### config.mk
export PLATFORM = asap7
export DESIGN_NAME = bms_wd_kick_ctrl_flat
export DESIGN_NICKNAME = d
export VERILOG_FILES = /design/src/rtl/bms_wd_kick_ctrl_if.sv /design/src/rtl/bms_wd_kick_ctrl.sv /design/src/flat_wrapper.sv
export SDC_FILE = /design/constraint.sdc
export NUM_CORES = 1
export LEC_CHECK = 0
export ABC_AREA = 1
export BUFFER_PORTS_ARGS = -buffer_cell BUFx2_ASAP7_75t_R
export CAP_MARGIN = 10
export CELL_PAD_IN_SITES_DETAIL_PLACEMENT = 0
export CELL_PAD_IN_SITES_GLOBAL_PLACEMENT = 1
export CORE_UTILIZATION = 38
export CORNER = BC
export DETAILED_ROUTE_END_ITERATION = 10
export GPL_ROUTABILITY_DRIVEN = 1
export PLACE_DENSITY_LB_ADDON = 0.1
export SYNTH_ARGS = -nofsm -noshare
export SYNTH_HDL_FRONTEND = slang
export SYNTH_SLANG_ARGS = --single-unit
### constraint.sdc
# times in ps, capacitances in fF
create_clock -name clk -period 220 [get_ports clk]
set_input_delay 33 -clock clk [delete_from_list [all_inputs] [get_ports clk]]
set_output_delay 33 -clock clk [all_outputs]
set_load 1 [all_outputs]
### src/rtl/bms_wd_kick_ctrl_if.sv
// Purpose : bundles the control inputs and status outputs of the BMS watchdog kick generator.
// Ports   : enable/task_alive/clear_fault toward the generator; kick, kick_fault, alive_seen,
//           miss_count and state back from it. master = stimulus side, slave = generator side.
interface bms_wd_kick_ctrl_if #(
  parameter int N_TASKS = 3
);
  logic               enable;
  logic [N_TASKS-1:0] task_alive;
  logic               clear_fault;
  logic               kick;
  logic               kick_fault;
  logic [N_TASKS-1:0] alive_seen;
  logic [3:0]         miss_count;
  logic [1:0]         state;

  modport master (
    output enable, task_alive, clear_fault,
    input  kick, kick_fault, alive_seen, miss_count, state
  );

  modport slave (
    input  enable, task_alive, clear_fault,
    output kick, kick_fault, alive_seen, miss_count, state
  );
endinterface

### src/rtl/bms_wd_kick_ctrl.sv
// Purpose : health-gated watchdog kick generator; kicks once per window only if every task
//           reported alive in that window, latches a fault after MAX_MISS missed windows.
// Latency : all outputs registered; kick appears the cycle after the window-end edge.
// Ports   : clk, rst_n (async active-low) plus the slave side of bms_wd_kick_ctrl_if.
module bms_wd_kick_ctrl #(
  parameter int          N_TASKS     = 3,
  parameter logic [23:0] KICK_PERIOD = 24'd1000000,
  parameter logic [3:0]  MAX_MISS    = 4'd3
) (
  input logic                clk,
  input logic                rst_n,
  bms_wd_kick_ctrl_if.slave  bus
);

  typedef enum logic [1:0] {
    IDLE    = 2'b00,
    COLLECT = 2'b01,
    FAULT   = 2'b10
  } state_t;

  state_t             state_q, state_d;
  logic [23:0]        cnt_q, cnt_d;
  logic [N_TASKS-1:0] seen_q, seen_d;
  logic [3:0]         miss_q, miss_d;
  logic               kick_q, kick_d;
  logic               fault_q, fault_d;

  // Heartbeats arriving in the closing cycle still count for that window.
  logic [N_TASKS-1:0] merged;
  logic               all_ok;
  logic               win_end;
  logic [3:0]         miss_inc;

  assign merged   = seen_q | bus.task_alive;
  assign all_ok   = &merged;
  assign win_end  = (cnt_q == KICK_PERIOD - 24'd1);
  assign miss_inc = (miss_q >= MAX_MISS) ? MAX_MISS : miss_q + 4'd1;

  always_ff @(posedge clk or negedge rst_n) begin
    if (!rst_n) begin
      state_q <= IDLE;
      cnt_q   <= '0;
      seen_q  <= '0;
      miss_q  <= '0;
      kick_q  <= 1'b0;
      fault_q <= 1'b0;
    end else begin
      state_q <= state_d;
      cnt_q   <= cnt_d;
      seen_q  <= seen_d;
      miss_q  <= miss_d;
      kick_q  <= kick_d;
      fault_q <= fault_d;
    end
  end

  always_comb begin
    state_d = state_q;
    cnt_d   = cnt_q;
    seen_d  = seen_q;
    miss_d  = miss_q;
    kick_d  = 1'b0;
    fault_d = fault_q;

    case (state_q)
      IDLE: begin
        cnt_d   = '0;
        seen_d  = '0;
        fault_d = 1'b0;
        if (bus.enable) begin
          // Initial kick on arming so the watchdog starts from a fresh timeout.
          state_d = COLLECT;
          kick_d  = 1'b1;
        end
      end

      COLLECT: begin
        if (!bus.enable) begin
          // Disarm wins over a coinciding window end: nothing is evaluated.
          state_d = IDLE;
          cnt_d   = '0;
          seen_d  = '0;
          miss_d  = '0;
        end else if (win_end) begin
          cnt_d  = '0;
          seen_d = '0;
          if (all_ok) begin
            kick_d = 1'b1;
            miss_d = '0;
          end else begin
            miss_d = miss_inc;
            if (miss_inc == MAX_MISS) begin
              state_d = FAULT;
              fault_d = 1'b1;
            end
          end
        end else begin
          cnt_d  = cnt_q + 24'd1;
          seen_d = merged;
        end
      end

      FAULT: begin
        // Kicks withheld until software clears the fault; enable is ignored here.
        cnt_d   = '0;
        seen_d  = '0;
        fault_d = 1'b1;
        if (bus.clear_fault) begin
          state_d = IDLE;
          miss_d  = '0;
          fault_d = 1'b0;
        end
      end

      default: begin
        state_d = IDLE;
        cnt_d   = '0;
        seen_d  = '0;
        miss_d  = '0;
        fault_d = 1'b0;
      end
    endcase
  end

  assign bus.kick       = kick_q;
  assign bus.kick_fault = fault_q;
  assign bus.alive_seen = seen_q;
  assign bus.miss_count = miss_q;
  assign bus.state      = state_q;

endmodule

### src/flat_wrapper.sv
// flat-port wrapper written by rule: the top's interface ports become plain ports
module bms_wd_kick_ctrl_flat 
#(
  parameter int          N_TASKS     = 3,
  parameter logic [23:0] KICK_PERIOD = 24'd1000000,
  parameter logic [3:0]  MAX_MISS    = 4'd3
)
  (clk, rst_n, bus_enable, bus_task_alive, bus_clear_fault, bus_kick, bus_kick_fault, bus_alive_seen, bus_miss_count, bus_state);
  bms_wd_kick_ctrl_if #(.N_TASKS(N_TASKS)) bus_i ();
  input logic clk;
  input logic rst_n;
  input wire logic [$bits(bus_i.enable)-1:0] bus_enable;
  input wire logic [$bits(bus_i.task_alive)-1:0] bus_task_alive;
  input wire logic [$bits(bus_i.clear_fault)-1:0] bus_clear_fault;
  output wire logic [$bits(bus_i.kick)-1:0] bus_kick;
  output wire logic [$bits(bus_i.kick_fault)-1:0] bus_kick_fault;
  output wire logic [$bits(bus_i.alive_seen)-1:0] bus_alive_seen;
  output wire logic [$bits(bus_i.miss_count)-1:0] bus_miss_count;
  output wire logic [$bits(bus_i.state)-1:0] bus_state;
  assign bus_i.enable = bus_enable;
  assign bus_i.task_alive = bus_task_alive;
  assign bus_i.clear_fault = bus_clear_fault;
  assign bus_kick = bus_i.kick;
  assign bus_kick_fault = bus_i.kick_fault;
  assign bus_alive_seen = bus_i.alive_seen;
  assign bus_miss_count = bus_i.miss_count;
  assign bus_state = bus_i.state;
  bms_wd_kick_ctrl #(.N_TASKS(N_TASKS), .KICK_PERIOD(KICK_PERIOD), .MAX_MISS(MAX_MISS)) u_core (.clk(clk), .rst_n(rst_n), .bus(bus_i));
endmodule
Yosys cells after proc, flatten, opt, wreduce, memory -nomap -nowiden
Index checks and enable logic that the tools add are counted.
Word-level totals
  bits in registers: 35
  output and inout bits: 11
  word-level logic and storage cells: 59
Cells by class
  bitwise logic cells: 2
  add/subtract/negate cells: 2
  equality and inequality tests: 13
  magnitude comparators: 1
  reduce and logical (&&, ||, !) cells: 5
  multiplexer cells: 30
Operators with widths (count)
  24-bit 2-to-1 mux: 3
  24-bit by 1-bit adder with 24-bit output, second input constant: 1
  24-bit by 20-bit == test with 1-bit output, second input constant: 1
  4-bit 2-to-1 mux: 5
  2-bit 2-to-1 mux: 6
  4-bit one-hot mux with 3 select lines: 1
  1-bit 2-to-1 mux: 9
  3-bit 2-to-1 mux: 3
  2-bit inequality test, second input constant: 4
  3-bit by 2-bit inequality test with 1-bit output, second input constant: 2
  2-bit one-hot mux with 3 select lines: 1
  3-bit AND reduction: 2
  5-bit AND reduction: 1
  4-bit by 1-bit adder with 4-bit output, second input constant: 1
  4-bit by 2-bit == test with 1-bit output, second input constant: 1
  4-bit by 2-bit >= comparator with 1-bit output, second input constant: 1
  2-bit by 1-bit inequality test with 1-bit output, second input constant: 2
  1-bit one-hot mux with 2 select lines: 2
  4-bit AND reduction: 1
  3-bit inequality test, second input constant: 1
  3-bit OR: 1
  2-bit by 1-bit == test with 1-bit output, second input constant: 1
  2-bit == test, second input constant: 1
  2-bit logical NOT: 1
  1-bit NOT: 1

Longest topological paths before layout
Gate-level depths: netlist (run 1).
  word-level depth: 8
  mapped depth: 9
  gate-level depth less buffers: 8

Worst setup path before layout (run 1)
No wires, ideal clock.
  path type: register -> register
  start: reg u_core.cnt_q[0]
  end: reg u_core.miss_q[1], in the netlist u_core.bus.miss_count[1]
  cell stages (with the launch flop): 10
  setup time: 14.9 ps
  setup slack: 36.8 ps
  arrival time: 168.3 ps
  cells stage by stage: DFFASRHQNx1 -> NOR2x2 -> NAND2x2 -> INVx2 -> NAND2x1 -> NOR2x1 -> AOI21x1 -> BUFx6f -> OAI21x1 -> NAND2x2
On the way
  cells in the longest elaborated chain, start to end: 3
RTL lines
  start: declaration: line bms_wd_kick_ctrl.sv:22  | logic [23:0] cnt_q, cnt_d;
  start signal: assignment: line bms_wd_kick_ctrl.sv:49  | cnt_q <= cnt_d;
  24-bit by 20-bit == test with 1-bit output: line bms_wd_kick_ctrl.sv:36  | assign win_end = (cnt_q == KICK_PERIOD - 24'd1);
  3-bit by 2-bit inequality test with 1-bit output (no line)
  3-bit AND reduction (no line)
  end signal: assignment: line bms_wd_kick_ctrl.sv:51  | miss_q <= miss_d;
  end: declaration: line bms_wd_kick_ctrl.sv:24  | logic [3:0] miss_q, miss_d;
Every way passes these cells.
A chain may end at the register's enable or synchronous reset.

Worst setup path in the final report (run 1)
  start: reg u_core.cnt_q[17]
  end: reg u_core.miss_q[1], in the netlist u_core.bus.miss_count[1]
Same word-level chain as after synthesis.

==> metrics, run 1 <==
run status=complete, no violations; Chip Width=11.2 um; cell area power density=13800 nW/um^2; total wirelength of the detailed-routed design=566 um; antenna diode count=0; maximum capacitance violations=0; layout-stage area growth over the synthesis result=14.7%; Post-synth ARST share=100%; Ports=18; leakage power=around 0.016 uW; global routing usage summed across all routing layers=5.97%; pin count of the biggest net entering global routing=34; M3 Routed Length=between 200 and 300 um; std cell rows=33; slew at the pin with the worst max-slew slack=115 ps; final critical-path share of the clock period=89.3%; WP data arrival=221 ps; maximum clock skew at final layout=3.03 ps; Primary FF master, synth=DFFASRHQNx1_ASAP7_75t_R; last weighted congestion value of the routability-driven placer=0.545; number of vias per cell=about 5.6; Die Y-Extent=11.2 um; relative slew slack=64.2%; total of warnings raised by yosys=1; ordered list of cells on the worst path=NOR2x1 -> AND3x1 -> NAND2x1 -> OAI21x1 -> BUFx3 -> NAND3x1 -> NAND2x2; Register-to-Register Path Depth=7; routed length per placed instance=1.55 um; clock period minus final worst setup slack=196 ps; Hold-fix buffers, CTS=0; clock tree from TritonCTS=done; worst min path class=input port to async pin; type of the setup path with the least slack=flip-flop to flip-flop; First-pass DRT Iterations=2; max-slew violations=0; post_cts resized=0; Buffers & Inverters on Critical Path=1; ANT nets after route=0; post-CTS setup repair buffer count=0; Total Die Area=125 um^2; crit path capture type=flip-flop; synthesized cell area=31.9 um^2; routed length on M4=~22 um; Inserted Clock Buffers=5; post-synthesis cell type count=27; detailed-placement wirelength estimate=428 um; quantity of I/O buffers inserted on ports=15; beginning of the worst register-to-register path=u_core.cnt_q[17]; library cell occupying the most area in the post-synthesis netlist=DFFASRHQNx1_ASAP7_75t_R; number of nets at the end of the flow=around 310; top fanout value on the critical path=8; maximum clock insertion buffer count=2; number of clock sinks seen by CTS=33; share of post-route cells with drive strength above 1=19.7%; depth of the CTS H-tree=2; cell with the largest stage delay on the worst path=DFFASRHQNx1_ASAP7_75t_R; delay contributed by the slowest stage of the critical path=54 ps; top cells by area, synth=DFFASRHQNx1_ASAP7_75t_R, NAND2x1_ASAP7_75t_R, NOR2x1_ASAP7_75t_R; mean instance size in the synthesized netlist=0.129 um^2; number of setup violations in the final report=0; area fraction of the dominant cell type after synthesis=39.2%; Core Box Area=81.3 um^2; Achievable Freq=roughly 5100 MHz; insertion delay of the later-clocked pin in the worst-skew pair=37 ps; initial core utilization=between 30% and 40%; Starting DRT DRC Count=36; final worst hold slack=approximately 12 ps; data required time at the worst endpoint=about 250 ps; first-pass GRT wire length=937 um; total count of hold-check failures in the final report=0; launching instance or port of the critical path=u_core.cnt_q[17]; via count of the first global-routing pass=1907; number of instances in the synthesized netlist=248; nature of the critical path startpoint=flip-flop; reg2reg setup slack=24 ps; Clk Tree Root Cell=BUFx2_ASAP7_75t_R; flops & latches, synth=33; endpoint of the worst register-to-register path=u_core.bus.miss_count[1]; routed length on M2=259 um; sequential share of the synthesized area=about two fifths; setup repair after global routing missed its margin=false; maximum resistive drop on vdd=2770 uV; total negative slack for setup checks=0 ps; Top delay family on crit path=simple AND/OR/NAND/NOR gates; count of vias placed by the detailed router=2042; leftover overflow at the end of global routing=0; clock-pin slew reported for the worst setup and hold paths after clock tree synthesis=24 ps; final routed DRC violation total=0
## Yosys cell counts, types with 4 or more instances
| library cell | count |
|---|---|
| NAND2x1_ASAP7_75t_R | 48 |
| NOR2x1_ASAP7_75t_R | 38 |
| DFFASRHQNx1_ASAP7_75t_R | 33 |
| INVx1_ASAP7_75t_R | 32 |
| AND3x1_ASAP7_75t_R | 19 |
| AND2x2_ASAP7_75t_R | 12 |
| OAI21x1_ASAP7_75t_R | 11 |
| AOI21x1_ASAP7_75t_R | 8 |
| NAND3x1_ASAP7_75t_R | 6 |
| NOR3x1_ASAP7_75t_R | 5 |
| AO21x1_ASAP7_75t_R | 4 |
| NAND2x2_ASAP7_75t_R | 4 |
| NOR2x2_ASAP7_75t_R | 4 |
| OR2x2_ASAP7_75t_R | 4 |
## per-layer routing
metal / share of wire [%] / global-route usage (%) / up-vias
M6: 0 / 0 / 0
M5: 2.8 / 1.72 / 0
M1: - / - / 826
M2: 46 / 14.6 / 1155
M3: 47 / 11.3 / 45
M4: 3.9 / 1.56 / 16
M7: 0 / 0 / -
## per-stage QoR
| step | setup WS [ps] | cells | util, % | area (um^2) | power (uW) |
|---|---|---|---|---|---|
| 6_report | 23.5 | 366 | 45.0 | 36.6 | 506 |
| 2_1_floorplan | 36.8 | 281 | - | 33.4 | 346 |
| 4_1_cts | 24.0 | 366 | 45.0 | 36.6 | 511 |
| 3_3_place_gp | 26.8 | 359 | 44.3 | 36.0 | 377 |
| 5_1_grt | 15.2 | 366 | 45.0 | 36.6 | 527 |
| 3_5_place_dp | 27.5 | 359 | 44.3 | 36.0 | 377 |
## cell type report
cell class | instances | area [um^2]
Fill cell | 486 | 44.7
Tap cell | 66 | 1.92
Multi-Input combinational cell | 169 | 16.8
Tie cell | 35 | 1.53
Clock buffer | 7 | 0.612
Timing Repair Buffer | 20 | 1.53
Sequential cell | 33 | 12.5
Inverter | 36 | 1.68
## sequential cells by signal (all words and copies together) (netlist names)
| signal | cells |
|---|---|
| u_core.bus.alive_seen | 3 |
| u_core.bus.kick | 1 |
| u_core.bus.kick_fault | 1 |
| u_core.bus.miss_count | 2 |
| u_core.bus.state | 2 |
| u_core.cnt_q | 24 |
## worst max path at each step
stage,end,slack [ps],cells past startpoint
6_report,u_core.bus.miss_count[1],24,7
5_1_grt,u_core.cnt_q[19],15,8
4_1_cts,u_core.bus.miss_count[1],24,7
3_5_place_dp,u_core.bus.miss_count[1],27,7
3_3_place_gp,u_core.bus.miss_count[1],27,7
2_1_floorplan,u_core.bus.miss_count[1],37,9
## layout by cell type (no fill, tap or decap), types with 2 or more instances in the layout
cell,n
AOI21x1_ASAP7_75t_R,8
NAND2x2_ASAP7_75t_R,4
TIELOx1_ASAP7_75t_R,2
BUFx2_ASAP7_75t_R,21
OR2x2_ASAP7_75t_R,4
NAND2x1_ASAP7_75t_R,48
NAND3x1_ASAP7_75t_R,6
AND3x1_ASAP7_75t_R,19
NOR2x1_ASAP7_75t_R,38
TIEHIx1_ASAP7_75t_R,33
OAI21x1_ASAP7_75t_R,11
DFFASRHQNx1_ASAP7_75t_R,33
OR4x1_ASAP7_75t_R,2
NOR2x2_ASAP7_75t_R,4
INVx1_ASAP7_75t_R,32
AND2x2_ASAP7_75t_R,12
AO21x1_ASAP7_75t_R,4
INVx2_ASAP7_75t_R,2
BUFx3_ASAP7_75t_R,5
NOR3x1_ASAP7_75t_R,5
## kinds of logic (layout without fill, tap and decap cells)
| family | after synthesis | after routing | share of synthesized area, % |
|---|---|---|---|
| buf+inv | 44 | 63 | 7.85 |
| flops | 33 | 33 | 39.2 |
| simple gates | 143 | 143 | 43.3 |
| xor+xnor | 2 | 2 | 1.00 |
| compound gates | 24 | 24 | 8.40 |
| other cells | 2 | 35 | 0.274 |
## where the power goes
| group | leakage [uW] | total [uW] | switching, uW | internal, uW |
|---|---|---|---|---|
| clock network | 0.000413 | 134 | 77.6 | 56.9 |
| registers | 0.00334 | 183 | 21.5 | 162 |
| logic | 0.0125 | 188 | 121 | 66.8 |
| total | 0.0163 | 506 | 221 | 285 |
Power figures use the tool's default switching activity.
==> inputs of run 2 (changes only) <==
--- a/config.mk
+++ b/config.mk
@@ -12,6 +12,7 @@
 export CELL_PAD_IN_SITES_GLOBAL_PLACEMENT = 1
 export CORE_UTILIZATION = 38
 export CORNER = BC
+export CTS_BUF_LIST = BUFx8_ASAP7_75t_R
 export DETAILED_ROUTE_END_ITERATION = 10
 export GPL_ROUTABILITY_DRIVEN = 1
 export PLACE_DENSITY_LB_ADDON = 0.1
==> metrics, run 2 (synthesized netlist as in run 1, its figures left out) <==
first-pass GRT wire length=933 um (was 937 um); initial core utilization=39.3% (unchanged); cell area power density=15600 nW/um^2 (was 13800 nW/um^2); last weighted congestion value of the routability-driven placer=0.545 (unchanged); data required time at the worst endpoint=242 ps (was 245 ps); share of post-route cells with drive strength above 1=19.3% (was 19.7%); uppermost signal routing layer after detailed routing=M5 (unchanged); crit path capture type=flip-flop (unchanged); Ports=18 (unchanged); setup repair after global routing missed its margin=false (unchanged); slew at the pin with the worst max-slew slack=115 ps (about the same); fill cell total of the finished layout=482 (was 486); Achievable Freq=5130 MHz (was 5090 MHz); post-CTS setup repair buffer count=0 (unchanged); largest register by flop count=u_core.cnt_q (unchanged); Die Y-Extent=11.2 um (unchanged); nature of the critical path startpoint=flip-flop (unchanged); total negative slack for setup checks=0 ps (unchanged); beginning of the worst register-to-register path=u_core.cnt_q[17] (unchanged); leftover overflow at the end of global routing=0 (unchanged); leakage power=0.0168 uW (was 0.0163 uW); clock period minus final worst setup slack=195 ps (was 196 ps); number of clock sinks seen by CTS=33 (unchanged); number of vias per cell=5.57 (was 5.58); Register-to-Register Path Depth=7 (unchanged); Starting DRT DRC Count=45 (was 36); clock-pin slew reported for the worst setup and hold paths after clock tree synthesis=11 ps (was 24 ps); capture point of the worst path=u_core.bus.miss_count[1] (unchanged); First-pass DRT Iterations=2 (unchanged); quantity of I/O buffers inserted on ports=15 (unchanged); max reg flops=24 (unchanged); routed length on M2=262 um (was 259 um); relative slew slack=64.2% (about the same); Total Die Area=125 um^2 (unchanged); launching instance or port of the critical path=u_core.cnt_q[17] (unchanged); area used by multi-input combinational logic=16.8 um^2 (unchanged); routed length per placed instance=1.54 um (was 1.55 um); ANT nets after route=0 (unchanged); total wirelength of the detailed-routed design=565 um (was 566 um); M3 Routed Length=264 um (was 267 um); run status=complete, no violations (unchanged); global routing usage summed across all routing layers=5.96% (was 5.97%); Hold-fix buffers, CTS=0 (unchanged); number of setup violations in the final report=0 (unchanged); maximum clock insertion buffer count=2 (unchanged); maximum capacitance violations=0 (unchanged); total count of hold-check failures in the final report=0 (unchanged); reg2reg setup slack=25 ps (was 24 ps); pin count of the biggest net entering global routing=34 (unchanged); detailed-placement wirelength estimate=428 um (unchanged); maximum clock skew at final layout=1.81 ps (was 3.03 ps); post_cts resized=0 (unchanged); number of nets at the end of the flow=307 (unchanged); WP data arrival=217 ps (was 221 ps); worst min path class=input port to async pin (unchanged); top fanout value on the critical path=8 (unchanged); max-slew violations=0 (unchanged); Chip Width=11.2 um (unchanged); leading cell type in the layout, fill and taps excluded=NAND2x1_ASAP7_75t_R (unchanged); insertion delay of the later-clocked pin in the worst-skew pair=36 ps (was 37 ps); final critical-path share of the clock period=88.5% (was 89.3%); antenna diode count=0 (unchanged); final routed DRC violation total=0 (unchanged); endpoint of the worst register-to-register path=u_core.bus.miss_count[1] (unchanged); clock tree from TritonCTS=done (unchanged); Inserted Clock Buffers=5 (unchanged); Clk Tree Root Cell=BUFx8_ASAP7_75t_R (was BUFx2_ASAP7_75t_R); layout-stage area growth over the synthesis result=16.2% (was 14.7%); count of vias placed by the detailed router=2037 (was 2042); Sequential Area=12.5 um^2 (unchanged); maximum resistive drop on vdd=4100 uV (was 2770 uV); type of the setup path with the least slack=flip-flop to flip-flop (unchanged); depth of the CTS H-tree=2 (unchanged); routed length on M4=22 um (unchanged); final worst hold slack=16.2 ps (was 11.8 ps); std cell rows=33 (unchanged); Core Box Area=81.3 um^2 (unchanged); via count of the first global-routing pass=1897 (was 1907); commonest cells after routing, fill and taps aside=NAND2x1_ASAP7_75t_R, NOR2x1_ASAP7_75t_R, INVx1_ASAP7_75t_R, DFFASRHQNx1_ASAP7_75t_R, TIEHIx1_ASAP7_75t_R (was NAND2x1_ASAP7_75t_R, NOR2x1_ASAP7_75t_R, DFFASRHQNx1_ASAP7_75t_R, TIEHIx1_ASAP7_75t_R, INVx1_ASAP7_75t_R)
[run 2: critical path, stage by stage, from the launching register on]
cell                     delay [ps]
DFFASRHQNx1_ASAP7_75t_R          50
NOR2x1_ASAP7_75t_R               22
AND3x1_ASAP7_75t_R               29
NAND2x1_ASAP7_75t_R              12
OAI21x1_ASAP7_75t_R              14
BUFx3_ASAP7_75t_R                25
NAND3x1_ASAP7_75t_R              14
NAND2x2_ASAP7_75t_R               9
[run 2: cell type report]
cell class	count	area share, %
tie	35	4.13
multi-input combinational	169	45.4
timing repair buffer	20	4.13
clock buffer	6	2.83
tap	66	5.19
sequential	33	33.7
inverter	36	4.52
clock inverter	1	0.118
[run 2: metal layers]
| layer | vias to the layer above | GRT usage [%] |
|---|---|---|
| M5 | 0 | 1.72 |
| M2 | 1148 | 14.6 |
| M4 | 16 | 1.56 |
| M1 | 826 | - |
| M6 | 0 | 0 |
| M7 | - | 0 |
| M3 | 47 | 11.3 |
[run 2: report_power, final]
| group | total (uW) | internal (uW) | switching (uW) |
|---|---|---|---|
| Sequential | 185 | 163 | 21.5 |
| Clock | 205 | 124 | 81.0 |
| Combinational | 188 | 66.8 | 122 |
[run 2: worst min path at each step]
stage               slack (ps)                  endpoint
CTS                         18          u_core.cnt_q[23]
finish                      16          u_core.cnt_q[23]
global placement            45          u_core.cnt_q[22]
detailed placement          45          u_core.cnt_q[22]
global route                19          u_core.cnt_q[23]
floorplan                   16  u_core.bus.alive_seen[0]
[run 2: through the flow]
stage	power (uW)	std cells	setup slack, ps	utilization [%]	instance area, um^2
after floorplan	346	281	36.8	-	33.4
after global placement	377	359	26.8	44.3	36.0
after detailed placement	377	359	27.5	44.3	36.0
after CTS	584	366	26.1	45.6	37.1
after global routing	600	366	17.1	45.6	37.1
final	578	366	25.2	45.6	37.1
==> inputs of run 3 (changes only) <==
--- a/config.mk
+++ b/config.mk
@@ -5,7 +5,7 @@
 export SDC_FILE = /design/constraint.sdc
 export NUM_CORES = 1
 export LEC_CHECK = 0
-export ABC_AREA = 1
+export ABC_AREA = 0
 export BUFFER_PORTS_ARGS = -buffer_cell BUFx2_ASAP7_75t_R
 export CAP_MARGIN = 10
 export CELL_PAD_IN_SITES_DETAIL_PLACEMENT = 0
@@ -15,6 +15,7 @@
 export CTS_BUF_LIST = BUFx8_ASAP7_75t_R
 export DETAILED_ROUTE_END_ITERATION = 10
 export GPL_ROUTABILITY_DRIVEN = 1
+export HOLD_SLACK_MARGIN = 10.0
 export PLACE_DENSITY_LB_ADDON = 0.1
 export SYNTH_ARGS = -nofsm -noshare
 export SYNTH_HDL_FRONTEND = slang
==> metrics, run 3 <==
quantity of I/O buffers inserted on ports=15 (unchanged); Register-to-Register Path Depth=6 (was 7); Achievable Freq=4730 MHz (was 5130 MHz); flops & latches, synth=33 (unchanged); max-slew violations=0 (unchanged); last weighted congestion value of the routability-driven placer=0.567 (was 0.545); commonest cells after routing, fill and taps aside=DFFASRHQNx1_ASAP7_75t_R, TIEHIx1_ASAP7_75t_R, OR3x1_ASAP7_75t_R (was NAND2x1_ASAP7_75t_R, NOR2x1_ASAP7_75t_R, INVx1_ASAP7_75t_R, DFFASRHQNx1_ASAP7_75t_R, TIEHIx1_ASAP7_75t_R); antenna diode count=0 (unchanged); Ports=18 (unchanged); post-synthesis cell type count=32 (was 27); maximum clock skew at final layout=1.90 ps (was 1.81 ps); total of warnings raised by yosys=1 (unchanged); relative slew slack=66.6% (was 64.2%); total wirelength of the detailed-routed design=441 um (was 565 um); ANT nets after route=0 (unchanged); number of nets at the end of the flow=229 (was 307); First-pass DRT Iterations=3 (was 2); maximum clock insertion buffer count=2 (unchanged); library cell occupying the most area in the post-synthesis netlist=DFFASRHQNx1_ASAP7_75t_R (unchanged); max reg flops=24 (unchanged); global routing usage summed across all routing layers=5.81% (was 5.96%); Inserted Clock Buffers=5 (unchanged); maximum resistive drop on vdd=3940 uV (was 4100 uV); leftover overflow at the end of global routing=0 (unchanged); most repeated cell in the gate-level netlist after synthesis=DFFASRHQNx1_ASAP7_75t_R (was NAND2x1_ASAP7_75t_R); Primary FF master, synth=DFFASRHQNx1_ASAP7_75t_R (unchanged); top cells by area, synth=DFFASRHQNx1_ASAP7_75t_R, OR3x1_ASAP7_75t_R, AND3x1_ASAP7_75t_R (was DFFASRHQNx1_ASAP7_75t_R, NAND2x1_ASAP7_75t_R, NOR2x1_ASAP7_75t_R); number of setup violations in the final report=0 (unchanged); maximum capacitance violations=0 (unchanged); area fraction of the dominant cell type after synthesis=51.3% (was 39.2%); reg2reg setup slack=9 ps (was 25 ps); post-place instance area=29.0 um^2 (was 36.0 um^2); Die Y-Extent=10.0 um (was 11.2 um); initial core utilization=39.2% (was 39.3%); beginning of the worst register-to-register path=u_core.cnt_q[4] (was u_core.cnt_q[17]); type of the setup path with the least slack=flip-flop to flip-flop (unchanged); worst min-delay path startpoint=bus_task_alive[2]; Switching Power=110 uW (was 224 uW); clock period minus final worst setup slack=211 ps (was 195 ps); endpoint of the worst register-to-register path=u_core.bus.miss_count[1] (unchanged); area fraction in and, or, nand and nor cells after synthesis=30.9% (was 43.3%); net switching share of the total power=28.2% (was 38.8%); crit path capture type=flip-flop (unchanged); clock tree from TritonCTS=done (unchanged); number of clock sinks seen by CTS=33 (unchanged); clock-pin slew reported for the worst setup and hold paths after clock tree synthesis=11 ps (about the same); Chip Width=10.0 um (was 11.2 um); depth of the CTS H-tree=2 (unchanged); share of post-route cells with drive strength above 1=27.9% (was 19.3%); slew at the pin with the worst max-slew slack=107 ps (was 115 ps); Core Box Area=62.2 um^2 (was 81.3 um^2); fill cell total of the finished layout=318 (was 482); post-route design area=30.3 um^2 (was 37.1 um^2); insertion delay of the later-clocked pin in the worst-skew pair=35 ps (was 36 ps); Starting DRT DRC Count=36 (was 45); pin count of the biggest net entering global routing=34 (unchanged); final critical-path share of the clock period=96.1% (was 88.5%); run status=complete, no violations (unchanged); nature of the critical path startpoint=flip-flop (unchanged); leakage power=0.0141 uW (was 0.0168 uW); setup repair after global routing missed its margin=false (unchanged); Worst Hold Path EP=u_core.bus.alive_seen[2]; total count of hold-check failures in the final report=0 (unchanged); via count of the first global-routing pass=1624 (was 1897); final worst hold slack=13.0 ps (was 16.2 ps); number of vias per cell=5.90 (was 5.57); WP data arrival=242 ps (was 217 ps); part of the power in combinational logic=12.1% (was 32.6%); final routed DRC violation total=0 (unchanged); synthesized cell area=24.4 um^2 (was 31.9 um^2); area share of xor/xnor cells in the synthesized design=3.95% (was 1.00%); top fanout value on the critical path=14 (was 8); Post-synth ARST share=100% (unchanged); sequential cell fraction of total power=36.3% (was 32.0%); cell area power density=12900 nW/um^2 (was 15600 nW/um^2); post-CTS setup repair buffer count=0 (unchanged); data required time at the worst endpoint=251 ps (was 242 ps); std cell rows=29 (was 33); detailed-placement wirelength estimate=308 um (was 428 um); relative contribution of the clock network to total power=51.6% (was 35.5%); dominant combinational cell family by area after synthesis=simple AND/OR/NAND/NOR gates (unchanged); post-synthesis adder-cell area fraction=0% (unchanged); layout-stage area growth over the synthesis result=24.2% (was 16.2%); first-pass GRT wire length=741 um (was 933 um); sequential share of the synthesized area=51.3% (was 39.2%); mean instance size in the synthesized netlist=0.152 um^2 (was 0.129 um^2); number of instances in the synthesized netlist=160 (was 248); count of vias placed by the detailed router=1651 (was 2037); worst min path class=input port to flip-flop (was input port to async pin); compound-gate portion of the synthesized area=8.08% (was 8.40%); internal power consumption=280 uW (was 354 uW); Clk Tree Root Cell=BUFx8_ASAP7_75t_R (unchanged); routed length per placed instance=1.58 um (was 1.54 um); largest register by flop count=u_core.cnt_q (unchanged); Total Die Area=100 um^2 (was 125 um^2); Worst Hold Depth=2; total negative slack for setup checks=0 ps (unchanged); top post-synthesis cells by count=DFFASRHQNx1_ASAP7_75t_R, OR3x1_ASAP7_75t_R, AND3x1_ASAP7_75t_R, NAND2x1_ASAP7_75t_R, INVx1_ASAP7_75t_R (was NAND2x1_ASAP7_75t_R, NOR2x1_ASAP7_75t_R, DFFASRHQNx1_ASAP7_75t_R, INVx1_ASAP7_75t_R, AND3x1_ASAP7_75t_R)
## run 3: metal layers
layer / part of all wire [%] / routed length, um / vias up / global-route usage, %
M1: - / - / 633 / -
M2: 41 / 180 / 952 / 12.6
M3: 50 / 221 / 53 / 11.6
M4: 5.9 / 26 / 13 / 2.34
M5: 2.9 / 13 / 0 / 1.84
M6: 0 / 0 / 0 / 0
M7: 0 / 0 / - / 0
## run 3: worst max path at each step
stage,from,endpoint,slack (ps),cells past startpoint
2_1_floorplan,u_core.cnt_q[0],u_core.cnt_q[23],3,7
3_3_place_gp,u_core.cnt_q[3],u_core.bus.miss_count[1],0.3,6
3_5_place_dp,u_core.cnt_q[3],u_core.bus.miss_count[1],-3,6
4_1_cts,u_core.cnt_q[3],u_core.cnt_q[9],2,6
5_1_grt,u_core.cnt_q[2],u_core.bus.miss_count[1],3,6
6_report,u_core.cnt_q[4],u_core.bus.miss_count[1],9,6
## run 3: layout make-up
type	count	area (um^2)	share of cell area, %
flip-flops and latches	33	12.5	41.3
multi-input cells	105	10.6	35.1
repair buffers	28	2.22	7.32
well taps	58	1.69	5.59
tie cells	35	1.53	5.06
clock buffers	6	1.05	3.47
inverters	14	0.612	2.02
clock inverters	1	0.0437	0.145
## run 3: power by group through the flow
stage	Clock [uW]	Sequential [uW]	Combinational (uW)
detailed placement	0	144	46.1
global placement	0	144	45.5
floorplan	0	144	32.4
CTS	205	142	47.2
global route	212	142	50.2
finish	202	142	47.3
## run 3: kinds of logic after synthesis
kind of cell           Yosys count
XOR/XNOR                         6
buffers and inverters           21
AND/OR/NAND/NOR                 81
flip-flops                      33
other                            2
AO/OA/AOI/OAI                   17
## run 3: through the flow
step	util [%]	cells	worst slack (ps)	power [uW]
2_1_floorplan	-	193	3.04	177
3_3_place_gp	46.6	271	0.283	190
3_5_place_dp	46.6	271	-2.90	191
4_1_cts	48.6	280	1.94	394
5_1_grt	48.7	280	3.26	404
6_report	48.7	280	8.51	391
## run 3: worst max-delay path: stages (launching register included)
cell and delay, ps:
DFFASRHQNx1_ASAP7_75t_R 45, OR5x1_ASAP7_75t_R 36, BUFx3_ASAP7_75t_R 20, NOR2x1_ASAP7_75t_R 8, AND4x2_ASAP7_75t_R 39, NOR2x2_ASAP7_75t_R 28
OA211x2_ASAP7_75t_R 28
## run 3: timing repair
item                       CTS  global route
hold buffers                 1             0
setup endpoints to repair    7            13
gates resized for setup      0             1
pin swaps                    0             2
hold endpoints to repair     1             0
cloned                       1             0
